<file path="src/rtl/mem_access_unit.sv">
// Load/store sequencer between the MEM stage and data-memory port B.
// Sub-word RAM stores use read-modify-write. Sub-word MMIO stores skip the read
// so that a store never triggers a side-effecting MMIO read.
//
// state    | meaning
// ---------+-----------------------------------------------------------
// ST_IDLE  | waiting for Req; the request is latched on accept
// ST_ACCESS| port-B read: load data, or the RMW word, captured at exit
// ST_WRITE | MemWriteEn high for this single cycle
// ST_DONE  | Done pulse, Fault valid; always returns to ST_IDLE
module mem_access_unit #(
    parameter logic [15:0] MMIO_PREFIX = 16'hffff
) (
    input  logic        clk,
    input  logic        reset,
    input  logic        Req,
    input  logic        MemRead,
    input  logic        MemWrite,
    input  logic [2:0]  Funct3,
    input  logic [31:0] Address,
    input  logic [31:0] StoreData,
    input  logic [31:0] MemReadData,
    output logic [31:0] MemAddress,
    output logic [31:0] MemWriteData,
    output logic        MemWriteEn,
    output logic [31:0] LoadData,
    output logic        Done,
    output logic        Fault,
    output logic        Busy
);

    typedef enum logic [1:0] {ST_IDLE, ST_ACCESS, ST_WRITE, ST_DONE} state_t;

    state_t      state, state_nxt;
    logic [31:0] addr_q, wdata_q, load_q;
    logic [2:0]  funct3_q;
    logic        store_q, fault_q;

    logic        accept, active, illegal, misaligned, req_fault, is_mmio, sub_word;
    logic [31:0] lane_word, extended, merged;

    // Request decode, evaluated on the live inputs while in IDLE.
    always_comb begin
        accept     = (state == ST_IDLE) && Req;
        active     = MemRead || MemWrite;
        illegal    = (Funct3 == 3'b011) || (Funct3 == 3'b110) || (Funct3 == 3'b111);
        misaligned = ((Funct3[1:0] == 2'b01) && Address[0]) ||
                     ((Funct3[1:0] == 2'b10) && (Address[1:0] != 2'b00));
        req_fault  = active && (illegal || misaligned);
        is_mmio    = (Address[31:16] == MMIO_PREFIX);
        sub_word   = (Funct3[1:0] != 2'b10);
    end

    // State register.
    always_ff @(posedge clk or negedge reset) begin
        if (!reset) begin
            state <= ST_IDLE;
        end else begin
            state <= state_nxt;
        end
    end

    // Next-state logic; a no-op request (neither read nor write) just pulses Done.
    always_comb begin
        state_nxt = state;
        case (state)
            ST_IDLE: begin
                if (Req) begin
                    if (!active || req_fault) begin
                        state_nxt = ST_DONE;
                    end else if (MemWrite && (!sub_word || is_mmio)) begin
                        state_nxt = ST_WRITE;
                    end else begin
                        state_nxt = ST_ACCESS;
                    end
                end
            end
            ST_ACCESS: state_nxt = store_q ? ST_WRITE : ST_DONE;
            ST_WRITE:  state_nxt = ST_DONE;
            ST_DONE:   state_nxt = ST_IDLE;
            default:   state_nxt = ST_IDLE;
        endcase
    end

    // Load extension and RMW lane merge, both working on the word read in ACCESS.
    always_comb begin
        lane_word = MemReadData >> {addr_q[1:0], 3'b000};
        case (funct3_q)
            3'b000:  extended = {{24{lane_word[7]}}, lane_word[7:0]};
            3'b001:  extended = {{16{lane_word[15]}}, lane_word[15:0]};
            3'b100:  extended = {24'b0, lane_word[7:0]};
            3'b101:  extended = {16'b0, lane_word[15:0]};
            default: extended = MemReadData;
        endcase

        merged = MemReadData;
        if (funct3_q[1:0] == 2'b00) begin
            merged[{addr_q[1:0], 3'b000} +: 8] = wdata_q[7:0];
        end else if (addr_q[1]) begin
            merged[31:16] = wdata_q[15:0];
        end else begin
            merged[15:0] = wdata_q[15:0];
        end
    end

    // Request latch and datapath registers. wdata_q first holds the zero-extended
    // store operand (used as-is for SW and MMIO) and is overwritten with the
    // merged word when an RMW read completes.
    always_ff @(posedge clk or negedge reset) begin
        if (!reset) begin
            addr_q   <= '0;
            funct3_q <= '0;
            store_q  <= 1'b0;
            fault_q  <= 1'b0;
            wdata_q  <= '0;
            load_q   <= '0;
        end else begin
            if (accept) begin
                addr_q   <= Address;
                funct3_q <= Funct3;
                store_q  <= MemWrite;
                fault_q  <= req_fault;
                if (!sub_word) begin
                    wdata_q <= StoreData;
                end else if (Funct3[1:0] == 2'b00) begin
                    wdata_q <= {24'b0, StoreData[7:0]};
                end else begin
                    wdata_q <= {16'b0, StoreData[15:0]};
                end
                if (req_fault) begin
                    load_q <= '0;
                end
            end
            if (state == ST_ACCESS) begin
                if (store_q) begin
                    wdata_q <= merged;
                end else begin
                    load_q <= extended;
                end
            end
        end
    end

    assign MemAddress   = addr_q;
    assign LoadData     = load_q;
    assign MemWriteEn   = (state == ST_WRITE);
    assign MemWriteData = (state == ST_WRITE) ? wdata_q : '0;
    assign Done         = (state == ST_DONE);
    assign Fault        = (state == ST_DONE) && fault_q;
    assign Busy         = (state != ST_IDLE);

endmodule

</file>
<file path="config.mk">
export PLATFORM = asap7
export DESIGN_NAME = mem_access_unit
export DESIGN_NICKNAME = d
export VERILOG_FILES = /design/src/rtl/mem_access_unit.sv
export SDC_FILE = /design/constraint.sdc
export NUM_CORES = 1
export LEC_CHECK = 0
export BUFFER_PORTS_ARGS = -buffer_cell BUFx2_ASAP7_75t_R
export CAP_MARGIN = 20
export CORE_MARGIN = 1.5
export CORE_UTILIZATION = 45
export CORNER = BC
export CTS_CLUSTER_DIAMETER = 25
export DETAILED_ROUTE_END_ITERATION = 8
export GPL_ROUTABILITY_DRIVEN = 0
export PLACE_DENSITY = 0.82
export SLEW_MARGIN = 20
export SYNTH_ARGS = -nofsm -noshare
export SYNTH_HDL_FRONTEND = slang
export SYNTH_SLANG_ARGS = --single-unit
</file>
<file path="constraint.sdc">
# times in ps, capacitances in fF
create_clock -name clk -period 310 [get_ports clk]
set_input_delay 31 -clock clk [delete_from_list [all_inputs] [get_ports clk]]
set_output_delay 31 -clock clk [all_outputs]
set_load 5 [all_outputs]
</file>
==> flow_metrics.py, run 1 <==
metrics = {
    "synth": {
        "synth_compound_gate_area_share_pct": 28.6,
        "synth_comb_area_leader": "compound AO/OA/AOI/OAI gates",
        "synth_area_leaders": "DFFASRHQNx1_ASAP7_75t_R, AO21x1_ASAP7_75t_R, AND2x2_ASAP7_75t_R",
        "synth_simple_gate_area_share_pct": 18.5,
        "synth_sequential_area_ratio_pct": 43.1,
        "yosys.cell_types.count": 35,
        "yosys.area.top_type": "DFFASRHQNx1_ASAP7_75t_R",
        "synth_xor_xnor_area_share_pct": 0,
        "synthesis.instances": 669,
        "asyncSetResetFlopFracSynth_pct": 100,
        "ys.warnings.count": 1,
        "post-synth-top-area-fraction_pct": 43.1,
        "syn_avg_cell_area_um2": 0.135,
        "synth.ff_latch_count": 103,
        "mappedNetlistArea_um2": 90.5,
        "synth_flop_cell": "DFFASRHQNx1_ASAP7_75t_R",
        "synth_adder_area_share_pct": 0,
    },
    "timing": {
        "tightestPinTransition_ps": 145,
        "final_number_of_hold_violating_endpoints": 0,
        "setup_viol": 0,
        "worst_slack_ps": 12.0,
        "hold_slack_ps": 1.73,
        "min_period_over_period_pct": 96.1,
        "setup-tns-final_ps": 0,
        "maxSlewHeadroom_pct": 54.7,
        "final_period_minus_worst_setup_slack_ps": 298,
        "number_of_pins_with_negative_max_slew_slack_in_the_final_report": 0,
        "peak_clock_frequency_supported_by_timing_mhz": 3360,
        "clock-skew-final_ps": 5.19,
        "rsz0062_at_grt": "no",
    },
    "placement": {
        "place_worst_setup_slack_ps": 68.2,
        "dp_hpwl_um": 1960,
        "port_buffer_count": 203,
    },
    "critical_path": {
        "worstPathCellList": "INVx3, NAND2x1, BUFx3, NOR2x1, BUFx2",
        "worst_setup_path_end_kind": "output port",
        "r2r_endpoint": "LoadData[8]$_DFF_PN0_",
        "r2r_start": "state[0]$_DFFE_PN0P_",
        "category_of_cells_accounting_for_the_largest_share_of_critical_path_delay": "buffers and inverters",
        "cp_slowest_stage_delay_ps": 69,
        "critical_path_buf_inv_count": 3,
        "rr_worst_depth": 5,
        "reg2reg_setup_slack_ps": 55,
        "timing.critical_path.fanout_max": 19,
        "path_depth": 5,
        "critPathLaunchType": "flip-flop",
        "worst_path_max_delay_cell": "DFFASRHQNx1_ASAP7_75t_R",
        "endpoint_required_time_on_the_critical_path_ps": 279,
        "critPathLaunch": "state[1]$_DFFE_PN0P_",
        "timing.critical_path.arrival_ps": 267,
        "criticalPathCategory": "reg -> out",
    },
    "cts": {
        "clock-root-buffer": "BUFx4_ASAP7_75t_R",
        "clk_latency_ps": 52,
        "cts_buffer_depth": 2,
        "postCtsResizedCells": 0,
        "tritoncts_clock_tree": "done",
        "clock_sinks": 103,
        "cts.reportedPaths.clkPinSlew_ps": 25,
        "cts-buffers-inserted": 9,
        "post-cts-setup-buffer-count": 0,
        "hold_fix_buffers_cts": 29,
        "clock_tree.htree_level_count": 3,
    },
    "grt": {
        "grt_first_pass_wirelength_um": 3850,
        "first_global_vias": 6939,
        "grt_start_max_net_pins": 56,
        "gr-total-overflow": 0,
        "grtUsageTotal_pct": 10.2,
    },
    "routing": {
        "detailroute.wirelength.m3_um": 1190,
        "drt-pass1-iter-count": 4,
        "routedWlPerCell_um": 2.34,
        "drt-vias-per-instance": 7.14,
        "drtAntennaViolNets": 0,
        "initial_drc_count": 221,
        "wirelength_m2_um": 865,
        "detailroute.wirelength.m4_um": 422,
        "drc_violation_count_after_routing": 0,
        "route.vias.total": 7848,
        "drt-total-wl_um": 2580,
    },
    "floorplanning": {
        "floorplan.die_area_um2": 295,
        "fp.dieW_um": 17.2,
        "die-height_um": 17.2,
        "design.portCount": 204,
        "fp.coreArea_um2": 199,
        "initial_core_util_pct": 45.6,
        "fp-row-count": 52,
    },
    "cells_and_area": {
        "post_route_cells_drive_above_1_share_pct": 39.9,
        "final_util_pct": 58.0,
        "nets_finish": 1094,
        "filler_cell_count": 1044,
        "layout-area-overhead-vs-synth_pct": 27.3,
        "n_antenna_cell": 0,
    },
    "power": {
        "worst_supply_voltage_drop_on_vdd_mv": 6.90,
        "total_leakage_power_nw": 54.4,
        "powerDensity_mw_per_mm2": 28200,
        "report.power.total_mw": 3.25,
    },
    "worst_hold_path": {
        "hp-class": "in -> async",
    },
    "run": {
        "drv_cap": 0,
    },
    "run_status": {
        "result_of_the_run": "finished clean",
    },
}
==> registers in the layout, summed over array words and instances, names as in the netlist <==
register	count
funct3_q	3
MemAddress	32
store_q	1
state	2
LoadData	32
wdata_q	32
fault_q	1
==> stage by stage <==
stage,cell area (µm²),instances
2_1_floorplan,95.0,771
3_3_place_gp,109,1037
3_5_place_dp,109,1037
4_1_cts,114,1082
5_1_grt,115,1099
6_report,115,1099
==> how the worst max path moves through the flow <==
stage                                   to  slack [ps]
finish                    MemWriteData[19]          12
global route              MemWriteData[19]           2
CTS                       MemWriteData[15]          15
global placement     LoadData[8]$_DFF_PN0_          70
floorplan           LoadData[19]$_DFF_PN0_         115
detailed placement   LoadData[8]$_DFF_PN0_          68
==> cell families after synthesis <==
family          count (synthesis)
other cells                     1
flops                         103
compound gates                230
buf+inv                       147
simple gates                  188
==> synthesized netlist by cell type (9+ instances only) <==
cell / instances
AND2x2_ASAP7_75t_R: 65
AND3x1_ASAP7_75t_R: 31
AO21x1_ASAP7_75t_R: 87
AO221x1_ASAP7_75t_R: 17
AO22x1_ASAP7_75t_R: 43
AO32x1_ASAP7_75t_R: 9
AOI21x1_ASAP7_75t_R: 24
AOI22x1_ASAP7_75t_R: 9
BUFx2_ASAP7_75t_R: 38
DFFASRHQNx1_ASAP7_75t_R: 103
INVx1_ASAP7_75t_R: 91
NAND2x1_ASAP7_75t_R: 19
NOR2x1_ASAP7_75t_R: 21
OA211x2_ASAP7_75t_R: 10
OA21x2_ASAP7_75t_R: 17
OR2x2_ASAP7_75t_R: 18
OR3x1_ASAP7_75t_R: 21
==> layer usage <==
metal	vias up	track usage (%)	part of all wire, %
M1	2835	-	-
M2	4199	22.7	34
M3	700	19.2	46
M4	114	5.62	16
M5	0	2.63	3.8
M6	0	0	0
M7	-	0	0
==> report_power, final <==
| group | internal [mW] | switching, mW | leakage, nW |
|---|---|---|---|
| Combinational | 0.840 | 1.14 | 41.4 |
| Clock | 0.0909 | 0.197 | 1.29 |
| Sequential | 0.815 | 0.168 | 11.7 |
==> cells in the final DEF (no fill, tap or decap), drive strengths merged, types with 20 or more instances in the layout <==
cell,instances
BUF,270
DFFASRHQN,103
TIEHI,103
INV,97
AO21,87
AND2,65
AO22,47
AND3,31
AOI21,24
OR3,22
NOR2,21
NAND2,20
==> layout make-up <==
cell class	instances	area [µm²]	area share, %
Multi-Input combinational cell	418	42.6	37.0
Tap cell	104	3.03	2.63
Inverter	94	4.20	3.65
Timing Repair Buffer	261	19.3	16.8
Tie cell	103	4.51	3.91
Sequential cell	103	39.0	33.9
Clock buffer	9	0.919	0.797
Clock inverter	7	1.55	1.34
Power figures use the tool's default switching activity.
==> run 2: changes to the inputs <==
- PLACE_DENSITY: 0.82 -> not set
- PLACE_DENSITY_LB_ADDON: not set -> 0.05
==> flow_metrics.py, run 2 (same netlist as run 1, synthesis figures left out) <==
metrics = {
    "cells_and_area": {
        "multi_input_gate_area_um2": 42.6,
        "filler_cell_count": 1147,
        "post_route_cells_drive_above_1_share_pct": 39.0,
        "register_area_um2": 39.0,
        "n_antenna_cell": 0,
        "most_frequent_standard_cell_in_the_layout_excluding_fill_and_tap_cells": "BUFx2_ASAP7_75t_R",
        "final_cell_area_um2": 113,
        "layout-area-overhead-vs-synth_pct": 25.2,
        "nets_finish": 1079,
        "most_used_cells_in_the_layout_excluding_fill_and_tap_cells": "BUFx2_ASAP7_75t_R, DFFASRHQNx1_ASAP7_75t_R, TIEHIx1_ASAP7_75t_R",
    },
    "routing": {
        "route.vias.total": 7675,
        "drt-pass1-iter-count": 4,
        "routedWlPerCell_um": 2.38,
        "drt-total-wl_um": 2580,
        "drtAntennaViolNets": 0,
        "detailroute.wirelength.m3_um": 1230,
        "drt-vias-per-instance": 7.08,
        "top_layer": "M5",
        "initial_drc_count": 242,
        "wirelength_m2_um": 922,
        "detailroute.wirelength.m4_um": 328,
        "drc_violation_count_after_routing": 0,
    },
    "power": {
        "powerDensity_mw_per_mm2": 28700,
        "worst_supply_voltage_drop_on_vdd_mv": 5.70,
        "total_leakage_power_nw": 53.9,
    },
    "critical_path": {
        "cp_slowest_stage_delay_ps": 69,
        "timing.critical_path.arrival_ps": 265,
        "endpoint_required_time_on_the_critical_path_ps": 279,
        "worst_setup_path_end_kind": "output port",
        "criticalPathCategory": "reg -> out",
        "category_of_cells_accounting_for_the_largest_share_of_critical_path_delay": "buffers and inverters",
        "rr_worst_depth": 6,
        "worst_path_max_delay_cell": "DFFASRHQNx1_ASAP7_75t_R",
        "r2r_start": "MemAddress[1]$_DFFE_PN0P_",
        "r2r_endpoint": "LoadData[28]$_DFF_PN0_",
        "reg2reg_setup_slack_ps": 63,
        "worstPathCellList": "INVx3, NAND2x1, BUFx3, NOR2x1, BUFx2",
        "timing.critical_path.fanout_max": 19,
        "critPathLaunchType": "flip-flop",
        "critical_path_buf_inv_count": 3,
    },
    "timing": {
        "final_period_minus_worst_setup_slack_ps": 296,
        "peak_clock_frequency_supported_by_timing_mhz": 3380,
        "maxSlewHeadroom_pct": 56.5,
        "setup_viol": 0,
        "setup-tns-final_ps": 0,
        "min_period_over_period_pct": 95.4,
        "clock-skew-final_ps": 4.38,
        "final_number_of_hold_violating_endpoints": 0,
        "number_of_pins_with_negative_max_slew_slack_in_the_final_report": 0,
        "rsz0062_at_grt": "no",
        "tightestPinTransition_ps": 139,
    },
    "worst_hold_path": {
        "whs_endpoint": "MemAddress[24]$_DFFE_PN0P_",
        "min-delay-start": "Address[24]",
        "hp-class": "in -> reg",
        "min_delay_path_depth": 3,
    },
    "grt": {
        "grtUsageTotal_pct": 10.3,
        "gr-total-overflow": 0,
        "first_global_vias": 7199,
        "grt_first_pass_wirelength_um": 3920,
        "grt_start_max_net_pins": 56,
    },
    "cts": {
        "cts.reportedPaths.clkPinSlew_ps": 24,
        "clk_latency_ps": 51,
        "cts_buffer_depth": 2,
        "cts-buffers-inserted": 9,
        "hold_fix_buffers_cts": 14,
        "postCtsResizedCells": 0,
        "clock_sinks": 103,
        "tritoncts_clock_tree": "done",
        "post-cts-setup-buffer-count": 0,
        "clock_tree.htree_level_count": 3,
        "clock-root-buffer": "BUFx4_ASAP7_75t_R",
    },
    "run_status": {
        "result_of_the_run": "finished clean",
    },
    "floorplanning": {
        "fp.coreArea_um2": 199,
        "initial_core_util_pct": 45.6,
        "fp.dieW_um": 17.2,
        "design.portCount": 204,
        "floorplan.die_area_um2": 295,
        "fp-row-count": 52,
        "die-height_um": 17.2,
    },
    "placement": {
        "detailed_place.area_um2": 109,
        "dp_hpwl_um": 2020,
        "port_buffer_count": 203,
    },
    "run": {
        "drv_cap": 0,
    },
}
## run 2: cell count changes in the layout (fill, tap and decap cells not counted), sizes merged
cell and change:
INV +2, BUF -13, CKINVDC -4
## run 2: worst max path at each step
stage / slack (ps) / cells after the start / end / start
4_1_cts: 17 / 5 / MemWriteData[30] / state[1]$_DFFE_PN0P_
3_3_place_gp: 78 / 5 / wdata_q[0]$_DFFE_PN0P_ / state[1]$_DFFE_PN0P_
5_1_grt: 1 / 5 / MemWriteData[15] / state[1]$_DFFE_PN0P_
6_report: 14 / 5 / MemWriteData[19] / state[1]$_DFFE_PN0P_
3_5_place_dp: 72 / 6 / LoadData[28]$_DFF_PN0_ / MemAddress[1]$_DFFE_PN0P_
2_1_floorplan: 115 / 7 / LoadData[19]$_DFF_PN0_ / funct3_q[0]$_DFFE_PN0P_
## run 2: through the flow
stage / setup WS, ps / power (mW) / hold slack [ps] / instances / utilization (%)
floorplan: 115 / 2.59 / 14.1 / 771 / -
global placement: 77.8 / 2.93 / 44.9 / 1037 / 55.0
detailed placement: 72.3 / 2.95 / 44.9 / 1037 / 55.0
CTS: 16.9 / 3.25 / 0.0433 / 1067 / 56.5
global route: 1.48 / 3.37 / 0.337 / 1084 / 57.1
finish: 14.2 / 3.25 / 1.92 / 1084 / 57.1
## run 2: routing by layer
metal / track usage (%) / vias to the layer above
M2: 22.8 / 4144
M4: 4.77 / 119
M5: 2.77 / 0
M3: 20.2 / 607
M6: 0 / 0
M1: - / 2805
M7: 0 / -
## run 2: report_power, final
part	switching [mW]	internal (mW)
registers	0.173	0.815
clock network	0.180	0.118
logic	1.13	0.834
total	1.49	1.77
## run 2: layout make-up
type | instances | area share, %
inverters | 94 | 3.70
repair buffers | 246 | 16.0
flip-flops and latches | 103 | 34.4
clock buffers | 11 | 1.17
multi-input cells | 418 | 37.6
tie cells | 103 | 3.97
well taps | 104 | 2.67
clock inverters | 5 | 0.412
## run 2: tightest hold or removal path, delay by kind of cell
family / cells / cell delay (ps)
compound gates: 1 / 12
buf+inv: 1 / 11
simple gates: 1 / 14
==> run 3: changes to the inputs <==
- CORE_UTILIZATION: 45 -> 40
==> flow_metrics.py, run 3 (same netlist as run 1, synthesis figures left out) <==
metrics = {
    "timing": {
        "final_number_of_hold_violating_endpoints": 0,
        "tightestPinTransition_ps": 154,
        "clock-skew-final_ps": 3.56,
        "maxSlewHeadroom_pct": 51.9,
        "min_period_over_period_pct": 94.3,
        "setup_viol": 0,
        "setup-tns-final_ps": 0,
        "number_of_pins_with_negative_max_slew_slack_in_the_final_report": 0,
        "peak_clock_frequency_supported_by_timing_mhz": 3420,
        "final_period_minus_worst_setup_slack_ps": 292,
        "rsz0062_at_grt": "no",
    },
    "cells_and_area": {
        "filler_cell_count": 1279,
        "n_antenna_cell": 0,
        "layout-area-overhead-vs-synth_pct": 24.9,
        "nets_finish": 1074,
        "post_route_cells_drive_above_1_share_pct": 38.6,
        "most_used_cells_in_the_layout_excluding_fill_and_tap_cells": "BUFx2_ASAP7_75t_R, DFFASRHQNx1_ASAP7_75t_R, TIEHIx1_ASAP7_75t_R",
        "most_frequent_standard_cell_in_the_layout_excluding_fill_and_tap_cells": "BUFx2_ASAP7_75t_R",
        "final_cell_area_um2": 113,
    },
    "routing": {
        "drt-pass1-iter-count": 4,
        "drc_violation_count_after_routing": 0,
        "route.vias.total": 7654,
        "drt-total-wl_um": 2640,
        "drtAntennaViolNets": 0,
        "initial_drc_count": 160,
        "routedWlPerCell_um": 2.43,
        "drt-vias-per-instance": 7.06,
    },
    "cts": {
        "cts-buffers-inserted": 9,
        "cts_buffer_depth": 2,
        "clock_tree.htree_level_count": 3,
        "cts.reportedPaths.clkPinSlew_ps": 23,
        "clock_sinks": 103,
        "tritoncts_clock_tree": "done",
        "hold_fix_buffers_cts": 19,
        "postCtsResizedCells": 0,
        "post-cts-setup-buffer-count": 0,
        "clock-root-buffer": "BUFx4_ASAP7_75t_R",
        "clk_latency_ps": 50,
    },
    "worst_hold_path": {
        "min-delay-start": "Address[13]",
        "hp-class": "in -> reg",
        "whs_endpoint": "MemAddress[13]$_DFFE_PN0P_",
        "min_delay_path_depth": 3,
    },
    "run": {
        "drv_cap": 0,
    },
    "floorplanning": {
        "floorplan.die_area_um2": 326,
        "die-height_um": 18.0,
        "design.portCount": 204,
        "fp-row-count": 55,
        "fp.coreArea_um2": 223,
        "initial_core_util_pct": 40.6,
        "fp.dieW_um": 18.0,
    },
    "grt": {
        "grt_first_pass_wirelength_um": 3920,
        "first_global_vias": 7184,
        "gr-total-overflow": 0,
        "grt_start_max_net_pins": 74,
        "grtUsageTotal_pct": 9.52,
    },
    "critical_path": {
        "timing.critical_path.arrival_ps": 261,
        "criticalPathCategory": "reg -> out",
        "worstPathCellList": "INVx3, NAND2x1, BUFx3, NOR2x1, BUFx2",
        "critPathLaunchType": "flip-flop",
        "rr_worst_depth": 4,
        "endpoint_required_time_on_the_critical_path_ps": 279,
        "critical_path_buf_inv_count": 3,
        "worst_path_max_delay_cell": "DFFASRHQNx1_ASAP7_75t_R",
        "r2r_start": "state[0]$_DFFE_PN0P_",
        "reg2reg_setup_slack_ps": 63,
        "category_of_cells_accounting_for_the_largest_share_of_critical_path_delay": "buffers and inverters",
        "cp_slowest_stage_delay_ps": 68,
        "r2r_endpoint": "LoadData[12]$_DFF_PN0_",
        "worst_setup_path_end_kind": "output port",
        "timing.critical_path.fanout_max": 19,
    },
    "power": {
        "worst_supply_voltage_drop_on_vdd_mv": 5.80,
        "total_leakage_power_nw": 53.5,
        "report.power.total_mw": 3.24,
        "powerDensity_mw_per_mm2": 28700,
    },
    "run_status": {
        "result_of_the_run": "finished clean",
    },
    "placement": {
        "detailed_place.area_um2": 109,
        "port_buffer_count": 203,
        "dp_hpwl_um": 2060,
    },
}
[run 3: changes by cell type in the layout (fill, tap and decap cells not counted), sizes merged]
cell  previous run  this run
INV             99        98
BUF            257       252
[run 3: worst max-delay path by stage]
stage | slack [ps] | end | from | cells after the start
floorplan | 115 | LoadData[19]$_DFF_PN0_ | funct3_q[0]$_DFFE_PN0P_ | 7
global placement | 74 | wdata_q[6]$_DFFE_PN0P_ | funct3_q[0]$_DFFE_PN0P_ | 5
detailed placement | 71 | wdata_q[6]$_DFFE_PN0P_ | funct3_q[0]$_DFFE_PN0P_ | 5
CTS | 17 | MemWriteData[15] | state[1]$_DFFE_PN0P_ | 5
global route | 9 | MemWriteData[17] | state[1]$_DFFE_PN0P_ | 5
finish | 18 | MemWriteData[15] | state[1]$_DFFE_PN0P_ | 5
[run 3: where the power goes]
part	internal [mW]	total (mW)	switching (mW)	leakage [nW]
Clock	0.108	0.283	0.174	1.27
Sequential	0.815	0.974	0.159	11.7
Combinational	0.833	1.98	1.15	40.5
Total	1.76	3.24	1.48	53.5
[run 3: tightest hold or removal path, cell delays in order]
cell and delay [ps]:
BUFx2_ASAP7_75t_R 11, AND2x2_ASAP7_75t_R 13, AO21x1_ASAP7_75t_R 12
[run 3: stage by stage]
stage,util (%),hold slack (ps),cells,setup slack (ps)
floorplan,-,14.1,771,115
global placement,49.1,43.6,1043,74.2
detailed placement,49.1,44.0,1043,71.3
CTS,50.5,0.316,1077,17.1
global route,50.7,0.119,1084,9.24
finish,50.7,2.47,1084,17.6
[run 3: cell type report]
cell class | instances | area (µm²) | area share (%)
clock buffer | 11 | 1.27 | 1.12
clock inverter | 4 | 0.365 | 0.322
inverter | 94 | 4.20 | 3.72
multi-input combinational | 418 | 42.6 | 37.7
sequential | 103 | 39.0 | 34.5
tap | 110 | 3.21 | 2.84
tie | 103 | 4.51 | 3.99
timing repair buffer | 241 | 17.8 | 15.8
[run 3: per-layer routing]
metal | wire (µm) | up-vias | track usage, %
M7 | 0 | - | 0
M3 | 1240 | 579 | 18.6
M5 | 103 | 2 | 2.77
M2 | 946 | 4157 | 20.5
M6 | 0 | 0 | 0
M4 | 351 | 122 | 4.89
M1 | - | 2794 | -
